### src/rtl/shr_bounce.sv
// shr_bounce: N_BIT-wide universal shift register with a built-in step prescaler.
// It supports hold, parallel load, logical shift left/right, rotate left/right,
// arithmetic shift right, and a "bounce" mode that sweeps a pattern back and
// forth and reverses at either end. It can drive an LED bar straight from the
// system clock.
//
// Ports:
//   clk      system clock, rising edge
//   rst      synchronous reset, active-high
//   en       global enable; low freezes the register, direction and prescaler
//   mode     operation select:
//              000 hold, 001 load, 010 shl, 011 shr, 100 rol, 101 ror,
//              110 bounce, 111 asr
//   sin      serial input for the logical shift modes
//   pin      parallel load data
//   div      prescaler terminal value; one step every div+1 enabled cycles
//   pout     register contents
//   sout     serial output (combinational)
//   dir      current direction, 1 = towards MSB
//   tick     one-cycle pulse while pout shows a new step result
//   edge_hit one-cycle pulse, together with tick, when bounce reversed
module shr_bounce #(
  parameter int N_BIT = 8,
  parameter int DIV_W = 8
) (
  input  logic             clk,
  input  logic             rst,
  input  logic             en,
  input  logic [2:0]       mode,
  input  logic             sin,
  input  logic [N_BIT-1:0] pin,
  input  logic [DIV_W-1:0] div,
  output logic [N_BIT-1:0] pout,
  output logic             sout,
  output logic             dir,
  output logic             tick,
  output logic             edge_hit
);

  localparam logic [2:0] M_HOLD = 3'b000;
  localparam logic [2:0] M_LOAD = 3'b001;
  localparam logic [2:0] M_SHL  = 3'b010;
  localparam logic [2:0] M_SHR  = 3'b011;
  localparam logic [2:0] M_ROL  = 3'b100;
  localparam logic [2:0] M_ROR  = 3'b101;
  localparam logic [2:0] M_BNC  = 3'b110;
  localparam logic [2:0] M_ASR  = 3'b111;

  logic [N_BIT-1:0] pout_r;
  logic             dir_r;
  logic [DIV_W-1:0] cnt;
  logic             tick_r;
  logic             edge_r;

  logic             active;
  logic             step;
  logic [N_BIT-1:0] pout_nxt;
  logic             dir_nxt;
  logic             edge_nxt;

  // The prescaler only runs in modes that actually step. The >= comparison
  // lets a lowered div take effect at once, even if cnt is already past it.
  assign active = en && (mode != M_HOLD) && (mode != M_LOAD);
  assign step   = active && (cnt >= div);

  always_comb begin
    pout_nxt = pout_r;
    dir_nxt  = dir_r;
    edge_nxt = 1'b0;
    unique case (mode)
      M_SHL: begin pout_nxt = {pout_r[N_BIT-2:0], sin};           dir_nxt = 1'b1; end
      M_SHR: begin pout_nxt = {sin, pout_r[N_BIT-1:1]};           dir_nxt = 1'b0; end
      M_ROL: begin pout_nxt = {pout_r[N_BIT-2:0], pout_r[N_BIT-1]}; dir_nxt = 1'b1; end
      M_ROR: begin pout_nxt = {pout_r[0], pout_r[N_BIT-1:1]};     dir_nxt = 1'b0; end
      M_ASR: begin pout_nxt = {pout_r[N_BIT-1], pout_r[N_BIT-1:1]}; dir_nxt = 1'b0; end
      M_BNC: begin
        if (~|pout_r) begin
          // Nothing to move: value and direction stay, the step still ticks.
          pout_nxt = pout_r;
        end else if (&pout_r) begin
          // A full bar keeps its value; only the direction flips.
          dir_nxt  = ~dir_r;
          edge_nxt = 1'b1;
        end else if (dir_r && pout_r[N_BIT-1]) begin
          dir_nxt  = 1'b0;
          pout_nxt = {1'b0, pout_r[N_BIT-1:1]};
          edge_nxt = 1'b1;
        end else if (!dir_r && pout_r[0]) begin
          dir_nxt  = 1'b1;
          pout_nxt = {pout_r[N_BIT-2:0], 1'b0};
          edge_nxt = 1'b1;
        end else if (dir_r) begin
          pout_nxt = {pout_r[N_BIT-2:0], 1'b0};
        end else begin
          pout_nxt = {1'b0, pout_r[N_BIT-1:1]};
        end
      end
      default: begin
        pout_nxt = pout_r;
      end
    endcase
  end

  always_ff @(posedge clk) begin
    if (rst) begin
      pout_r <= '0;
      dir_r  <= 1'b1;
      cnt    <= '0;
      tick_r <= 1'b0;
      edge_r <= 1'b0;
    end else begin
      tick_r <= 1'b0;
      edge_r <= 1'b0;
      if (en && (mode == M_LOAD)) begin
        pout_r <= pin;
        cnt    <= '0;
      end else if (step) begin
        pout_r <= pout_nxt;
        dir_r  <= dir_nxt;
        cnt    <= '0;
        tick_r <= 1'b1;
        edge_r <= edge_nxt;
      end else if (active) begin
        cnt <= cnt + 1'b1;
      end
    end
  end

  always_comb begin
    unique case (mode)
      M_SHL, M_ROL:        sout = pout_r[N_BIT-1];
      M_SHR, M_ROR, M_ASR: sout = pout_r[0];
      default:             sout = dir_r ? pout_r[N_BIT-1] : pout_r[0];
    endcase
  end

  assign pout     = pout_r;
  assign dir      = dir_r;
  assign tick     = tick_r;
  assign edge_hit = edge_r;

endmodule

### config.mk
export PLATFORM = asap7
export DESIGN_NAME = shr_bounce
export DESIGN_NICKNAME = d
export VERILOG_FILES = /design/src/rtl/shr_bounce.sv
export SDC_FILE = /design/constraint.sdc
export NUM_CORES = 1
export LEC_CHECK = 0
export BUFFER_PORTS_ARGS = -buffer_cell BUFx3_ASAP7_75t_R
export CAP_MARGIN = 40
export CORE_MARGIN = 0.75
export CORE_UTILIZATION = 45
export CORNER = BC
export DETAILED_ROUTE_END_ITERATION = 10
export PLACE_DENSITY = 0.69
export SETUP_SLACK_MARGIN = 50.0
export SLEW_MARGIN = 20
export SYNTH_ARGS = -nofsm -noshare
export SYNTH_HDL_FRONTEND = slang
export SYNTH_SLANG_ARGS = --single-unit
### constraint.sdc
# times in ps, capacitances in fF
create_clock -name clk -period 244 [get_ports clk]
set_clock_uncertainty 15 [all_clocks]
set_input_delay 0 -clock clk [delete_from_list [all_inputs] [get_ports clk]]
set_output_delay 0 -clock clk [all_outputs]
set_load 3 [all_outputs]
==> metrics list, run 1 <==
- Overall routing resource usage: 9.45%
- The worst register-to-register path has a depth of 7.
- Wire length of the first global-routing pass: 841 um
- Final hold analysis gives a worst-case slack of 0.179 ps.
- Arr. time, crit path: 222 ps
* Cell count of the worst hold path: 5
- The initial utilization of the core area, before any placement, comes to 47.7%.
- The worst setup path is launched from a register.
- Y dimension of the die: 8.31 um
- In this run, the clock network consumes 24.0% of the power.
- Summing the sequential cell areas from Yosys gives 26.6% of the chip area.
- In this run, distinct cell masters in the synthesized netlist total 31.
- The number of global-route vias before repair came to 2021.
- Number of rows in the core area: 24
* Unrepaired setup endpoints after global routing: true
- The top cell type by area accounts for 26.6% of the synthesized area.
- Weighted congestion at the end of routability-driven global placement: 0.552
- Endpoint type of the worst setup path: register
- Avg WL per Cell: 1.57 um
- Internal power component: 0.179 mW
- Leakage dissipation: 21.4 nW
* Final Slew Violations: 0
- Total vias in the final route: 2055
- Number of top-level pins: 35
* Synth area leaders: DFFHQNx1 27%, AO21x1 7.6%, OR3x1 6.7%
* Synth cell count leaders: 19 x DFFHQNx1, 19 x INVx1, 18 x AO21x1, 16 x OR3x1, 14 x AND3x1
- Largest driver fanout on the critical path: 6
- Hold-critical path endpoint: pout[0]$_SDFFE_PP0P_
- Synthesis Warnings: 1
* Post-synthesis async set-or-reset flop share: 0%
* Count of buffers inserted at the top-level ports: 34
* Highest Clock Rate: 4.81 GHz
- After detailed placement, the total cell area comes to 25.1 sq um.
- TritonCTS built the clock tree.
- H-tree lvl count: 1
* Iteration count of the initial detailed-routing pass: 4
- Worst Tran Pin Value: 91.9 ps
* Wire length reported by the detailed router: 502 um
* Final critical-path share of the clock period: 85.2%
- Ant diodes: 0
- Violation count after the first detailed-routing iteration: 26
- Worst slew slack as a fraction of its limit: 71.3%
- Outcome: finished, final reports clean
- The final number of hold-violating endpoints came to 0.
- Accumulated negative setup slack: 0 ps
- Setup slack after placement: 18.8 ps
- Crit Reg-Reg Startpoint: pout[6]$_SDFFE_PP0P_
* Worst reg2reg path endpoint: pout[0]$_SDFFE_PP0P_
- Total clock sinks: 19
- After detailed routing, the number of vias per cell comes to 6.44.
* Core outline area: 43.7 sq um
* Utilization of the core after routing: 68.6%
- The analysis attributes to net switching a power of 0.0723 mW.
- Final worst path period need: 208 ps
* Mapped Nets: 204
* Floorplan die width: 8.31 um
- The worst setup path is of the register to register kind.
* Number of buffers created by CTS: 3
- CTS placed an instance of BUFx2 at the clock tree root.
- The min-delay analysis places its worst path in the category primary input to register.
- Detailed placement finished with a half-perimeter wire length of 355 um.
* Worst Hold Launch: pin[0]
* Growth of design area from synthesis to finish: 43.9%
- Max clock buf depth: 2
- Summed over all layers, the global routing overflow is 0.
- Number of nets still failing antenna checks after routing: 0
* Die area: 69.0 sq um
* Net total in the final layout: 295
- Number of standard cells after synthesis: 181
- The synthesized design spends more area on one cell type than any other, namely DFFHQNx1.
* Combinational share of power: 28.5%
* Post-Synthesis Cell Area: 20.8 sq um
- Clock slew at reported path FFs: 25 ps
- Register bit count reported by yosys: 19
- In the final layout, the share of cells above drive strength 1 is 52.0%.
- Number of failing setup endpoints in the final timing report: 0
- After layout, the worst setup slack is 36.2 ps.
* DRC violations left: 0
- In this run, flip-flops and latches consume 47.6% of the power.
- Maximum capacitance violations: 0
- Data required time of the worst path: 258 ps
- Final std cell area, no fill: 30.0 sq um
- Entering global routing, the biggest net connects 16 pins.
* Clock insertion delay at the later pin of the skew report: 35 ps
- Of the total power, the share spent switching nets is 28.8%.
- Post-synthesis average cell area: 0.115 sq um
- Register-to-Register Setup Slack: 36 ps
- Across the VDD grid, the largest voltage drop is 0.00231 V.
- The most used flip-flop cell after synthesis is DFFHQNx1.
* Power density normalized to cell area: 8370 nW/um^2
worst max path at each step:
| stage | from | to |
|---|---|---|
| global placement | cnt[7]$_SDFFE_PP0P_ | pout[7]$_SDFFE_PP0P_ |
| detailed placement | cnt[7]$_SDFFE_PP0P_ | pout[7]$_SDFFE_PP0P_ |
| finish | pout[6]$_SDFFE_PP0P_ | pout[0]$_SDFFE_PP0P_ |
| CTS | cnt[0]$_SDFFE_PP0P_ | pout[0]$_SDFFE_PP0P_ |
| global route | pout[6]$_SDFFE_PP0P_ | pout[0]$_SDFFE_PP0P_ |
| floorplan | pout[0]$_SDFFE_PP0P_ | pout[0]$_SDFFE_PP0P_ |
power groups by stage:
stage	Sequential, mW	Clock, mW	Combinational, mW
after floorplan	0.125	0	0.0380
after global placement	0.125	0	0.0528
after detailed placement	0.125	0	0.0535
after CTS	0.120	0.0609	0.0678
after global routing	0.120	0.0645	0.0743
final	0.119	0.0602	0.0715
routing by layer:
metal / share of wire, % / track usage, % / up-vias / wire, um
M1: - / - / 816 / -
M2: 34 / 19.5 / 1074 / 169
M3: 53 / 20.7 / 139 / 266
M4: 10 / 2.38 / 26 / 51
M5: 2.8 / 2.70 / 0 / 14
M6: 0 / 0 / 0 / 0
M7: 0 / 0 / - / 0
critical path, stage by stage, from the launching register on:
cell	delay, ps
DFFHQNx1	42
OR4x1	28
OR5x1	26
AO21x1	17
OA21x2	21
NAND2x2	16
AO221x1	17
AND3x2	20
logic make-up after synthesis:
group	synth area share (%)
adders and majority gates	1.26
buffers and inverters	7.55
xor gates and xnor gates	3.85
DFF	26.6
and+or+nand+nor	30.1
AOI/OAI and AO/OA	30.6
final cells by class:
| type | count | area (sq um) |
|---|---|---|
| fillers | 255 | 13.7 |
| flip-flops and latches | 19 | 5.57 |
| clock buffers | 4 | 0.292 |
| inverters | 20 | 0.889 |
| repair buffers | 93 | 7.73 |
| multi-input cells | 135 | 14.1 |
| well taps | 48 | 1.40 |
repair_timing:
action / 4_1_cts / 5_1_grt
hold buffers: 36 / 0
setup buffers: 12 / 5
pin swaps: 27 / 17
resized for setup: 8 / 0
cloned: 1 / 0
hold endpoints to repair: 19 / 0
setup endpoints to repair: 18 / 18
sequential cells by signal, summed over array words and instances, names as in the netlist:
signal,flops
pout,8
edge_hit,1
cnt,8
tick,1
dir,1
cells in the final DEF (no fill, tap or decap), drive strengths merged:
cell,n
AND2,4
AND3,15
AND4,3
AO21,18
AO211,1
AO22,2
AO221,1
AOI21,10
AOI211,1
BUF,97
DFFHQN,19
INV,20
MAJ,2
NAND2,12
NOR2,11
NOR3,1
OA21,10
OA211,9
OAI21,4
OAI22,2
OR2,5
OR3,16
OR4,2
OR5,1
XNOR2,2
XOR2,3
metrics by stage:
step | instances | total power, mW
2_1_floorplan | 181 | 0.163
3_3_place_gp | 261 | 0.177
3_5_place_dp | 261 | 0.178
4_1_cts | 314 | 0.248
5_1_grt | 319 | 0.258
6_report | 319 | 0.251
(Power assumes the default switching activity.)
==> run 2: changes to the inputs <==
PLACE_DENSITY = 0.72   (was 0.69)
clock period = 188 ps   (was 244 ps; I/O delays follow)
==> run 2 against run 1 <==
  * The flow now finishes with violations (negative setup slack)
  * Combinational power increased by 40%
  * Global-route usage decreased by 0.25 points
  * Design area grew 9.5%
  * Critical endpoint is now pout[1]$_SDFFE_PP0P_
==> metrics list, run 2 (synthesis results as in run 1) <==
- Outcome: finished, violations left
* Failing checks: negative setup slack
- The overall routing resource usage is 9.20% (-0.25 points).
- The minimum setup slack after placement was -22.7 ps (-41.5 ps).
- Cell count of the worst hold path: 5 (unchanged)
- The number of global-route vias before repair was 2098 (+3.8%).
- The final-layout worst hold slack came to 1.45 ps (+1.27 ps).
* Wire length reported by the detailed router: 500 um (-0.40%)
- The die height was 8.31 um (unchanged).
- In this run the critical register-to-register path is launched from pout[1]$_SDFFE_PP0P_.
- The maximum level of the CTS H-tree is 1 (unchanged).
* Power density normalized to cell area: 11200 nW/um^2 (+33%)
- Number of nets still failing antenna checks after routing: 0 (unchanged)
- The insertion delay of the later-clocked pin in the worst-skew pair came to 35 ps (about the same).
- Share of cells above drive strength 1: 57.8% (+5.8 points)
- The CTS clock-pin slew for the worst setup and hold paths came to 27 ps (+2 ps).
- Chain of cells forming the critical path: OR4x1 -> OR5x1 -> AO21x1 -> OA21x2 -> BUFx3 -> AO21x1 -> OA211x2
* Total clock sinks: 19 (unchanged)
- CTS tree: built
* Proportion of total power due to net switching: 27.1% (-1.7 points)
- The least setup slack across all paths after layout was -21.3 ps (-57.5 ps).
- Highest Clock Rate: 4.78 GHz (-0.73%)
- The slowest stage of the critical path belongs to the cell DFFHQNx1.
- Number of cells on the worst reg-to-reg path: 7 (unchanged)
- The count of endpoints failing setup in the final report was 18 (+18).
- Slowest Stage Delay on Critical Path: 42 ps (about the same)
- Leakage dissipation: 25.4 nW (+19%)
* Part of the total power dissipated in the clock network: 30.4% (+6.4 points)
- The count of pins over their slew limit is 0 (unchanged).
- The via count came to 2096 (+2.0%).
- The area growth from synthesis to layout is 57.6%.
* Avg WL per Cell: 1.46 um (-7.1%)
- Final critical-path share of the clock period: 111% (+26 points)
* Root cell of the clock tree: BUFx2
* Unrepaired setup endpoints after global routing: true
- The data required time at the worst endpoint was 210 ps (-48 ps).
* Startpoint Class: register
- Total net switching power: 0.0993 mW (+37%)
- Effective utilization at floorplan: 47.7% (unchanged)
- The total length of routed M3 wires is 256 um (-3.8%).
* Fillers: 221 (-13%)
- Vias per cell: 6.13 (-4.9%)
- The library cell used most frequently in the layout, excluding fill and tap cells, is BUFx3.
* Internal power component: 0.267 mW (+49%)
- Wire length of the first global-routing pass: 812 um (-3.4%)
- In this design, the critical path's most frequently occurring cell is AO21x1.
- Hold Violations, Final: 0 (unchanged)
* Largest driver fanout on the critical path: 7 (+1)
- The maximum vdd drop is 0.00362 V (+57%).
- Worst hold path type: primary input to register
- Max clock buf depth: 2 (unchanged)
* Largest net degree at the start of global routing: 12 (-4)
- Net total in the final layout: 318 (+7.8%)
* Hold-critical path endpoint: pout[7]$_SDFFE_PP0P_
- The M2 wire length is 176 um (+4.1%).
* M4 Routed Length: 42 um (-18%)
* Endpoint type of the worst setup path: register
- Worst Hold Launch: mode[0]
- The total clock buffers created by CTS is 3 (unchanged).
- The final critical delay including setup and external delays came to 209 ps (+1.53 ps).
- Worst slew slack as a fraction of its limit: 84.9% (+14 points)
* Register-to-Register Setup Slack: -21 ps (-58 ps)
* Floorplan die width: 8.31 um (unchanged)
* Weighted congestion at the end of routability-driven global placement: 0.569 (+3.1%)
- The number of iterations in the first detailed-routing pass was 4 (unchanged).
- Ant diodes: 0 (unchanged)
- Number of top-level pins: 35 (unchanged)
- Worst reg2reg path endpoint: pout[1]$_SDFFE_PP0P_
- The top cell types in the final layout, fill and taps aside, are 68 x BUFx3, 40 x BUFx2, 18 x AO21x1, 18 x DFFHQNx1, 16 x OR3x1.
* HPWL after detailed placement: 363 um (+2.1%)
- The total non-filler cell area in the finished layout came to 32.8 sq um (+9.5%).
- Violation count after the first detailed-routing iteration: 18 (-31%)
- Combinational share of power: 27.3% (-1.2 points)
* Core outline area: 43.7 sq um (unchanged)
* DRC violations left: 0 (unchanged)
- The placement row count was 24 (unchanged).
- The setup path with the least slack is of type register to register.
* Arr. time, crit path: 232 ps (+10 ps)
- The count of buffers inserted at the top-level ports came to 34 (unchanged).
- Die area: 69.0 sq um (unchanged)
* Maximum capacitance violations: 0 (unchanged)
- Proportion of power drawn by flip-flops and latches: 42.3% (-5.3 points)
- The total overflow reported by the global router was 0 (unchanged).
- Worst Tran Pin Value: 48.3 ps (-43.7 ps)
- Cell area after placement: 28.0 sq um (+11%)
-- run 2: worst max-delay path by stage --
stage | start | endpoint
after floorplan | pout[0]$_SDFFE_PP0P_ | pout[0]$_SDFFE_PP0P_
after global placement | cnt[0]$_SDFFE_PP0P_ | edge_hit$_SDFF_PP0_
after detailed placement | cnt[0]$_SDFFE_PP0P_ | pout[7]$_SDFFE_PP0P_
after CTS | cnt[0]$_SDFFE_PP0P_ | pout[0]$_SDFFE_PP0P_
after global routing | cnt[6]$_SDFFE_PP0P_ | pout[7]$_SDFFE_PP0P_
final | pout[1]$_SDFFE_PP0P_ | pout[1]$_SDFFE_PP0P_
-- run 2: cell type report --
cell class,count,area [sq um],share of cell area (%)
inverter,20,1.01,3.06
multi-input combinational,135,14.2,43.2
clock buffer,4,0.452,1.38
tap,48,1.40,4.26
timing repair buffer,116,10.2,31.2
sequential,19,5.55,16.9
-- run 2: power groups by stage --
stage	registers, mW	logic, mW	clock network [mW]
3_5_place_dp	0.161	0.0786	0
4_1_cts	0.155	0.0966	0.111
2_1_floorplan	0.162	0.0494	0
3_3_place_gp	0.161	0.0779	0
6_report	0.155	0.100	0.112
5_1_grt	0.155	0.104	0.116
-- run 2: worst max-delay path, delay by kind of cell (launching register included) --
family | cells | cell delay (ps)
buffers and inverters | 1 | 21
AO/OA/AOI/OAI | 4 | 80
flip-flops | 1 | 42
AND/OR/NAND/NOR | 2 | 53
-- run 2: what timing repair did --
item	CTS	global route
gates cloned	1	0
endpoints found under the setup margin	24	27
resized for setup	14	10
hold buffers	37	0
hold endpoints to repair	19	0
setup buffers	5	2
pin swaps	25	16
-- run 2: through the flow --
| stage | instances | setup TNS [ps] | power [mW] | utilization, % |
|---|---|---|---|---|
| 6_report | 342 | -269 | 0.367 | 75.1 |
| 5_1_grt | 342 | -366 | 0.375 | 75.1 |
| 2_1_floorplan | 181 | -414 | 0.211 | - |
| 4_1_cts | 340 | -235 | 0.363 | 73.7 |
| 3_5_place_dp | 293 | -353 | 0.240 | 64.0 |
| 3_3_place_gp | 293 | -336 | 0.239 | 64.0 |
-- run 2: per-layer routing --
layer / track usage [%] / part of all wire [%]
M6: 0 / 0
M7: 0 / 0
M2: 17.8 / 35
M4: 2.32 / 8.4
M5: 3.85 / 5.0
M3: 20.3 / 51
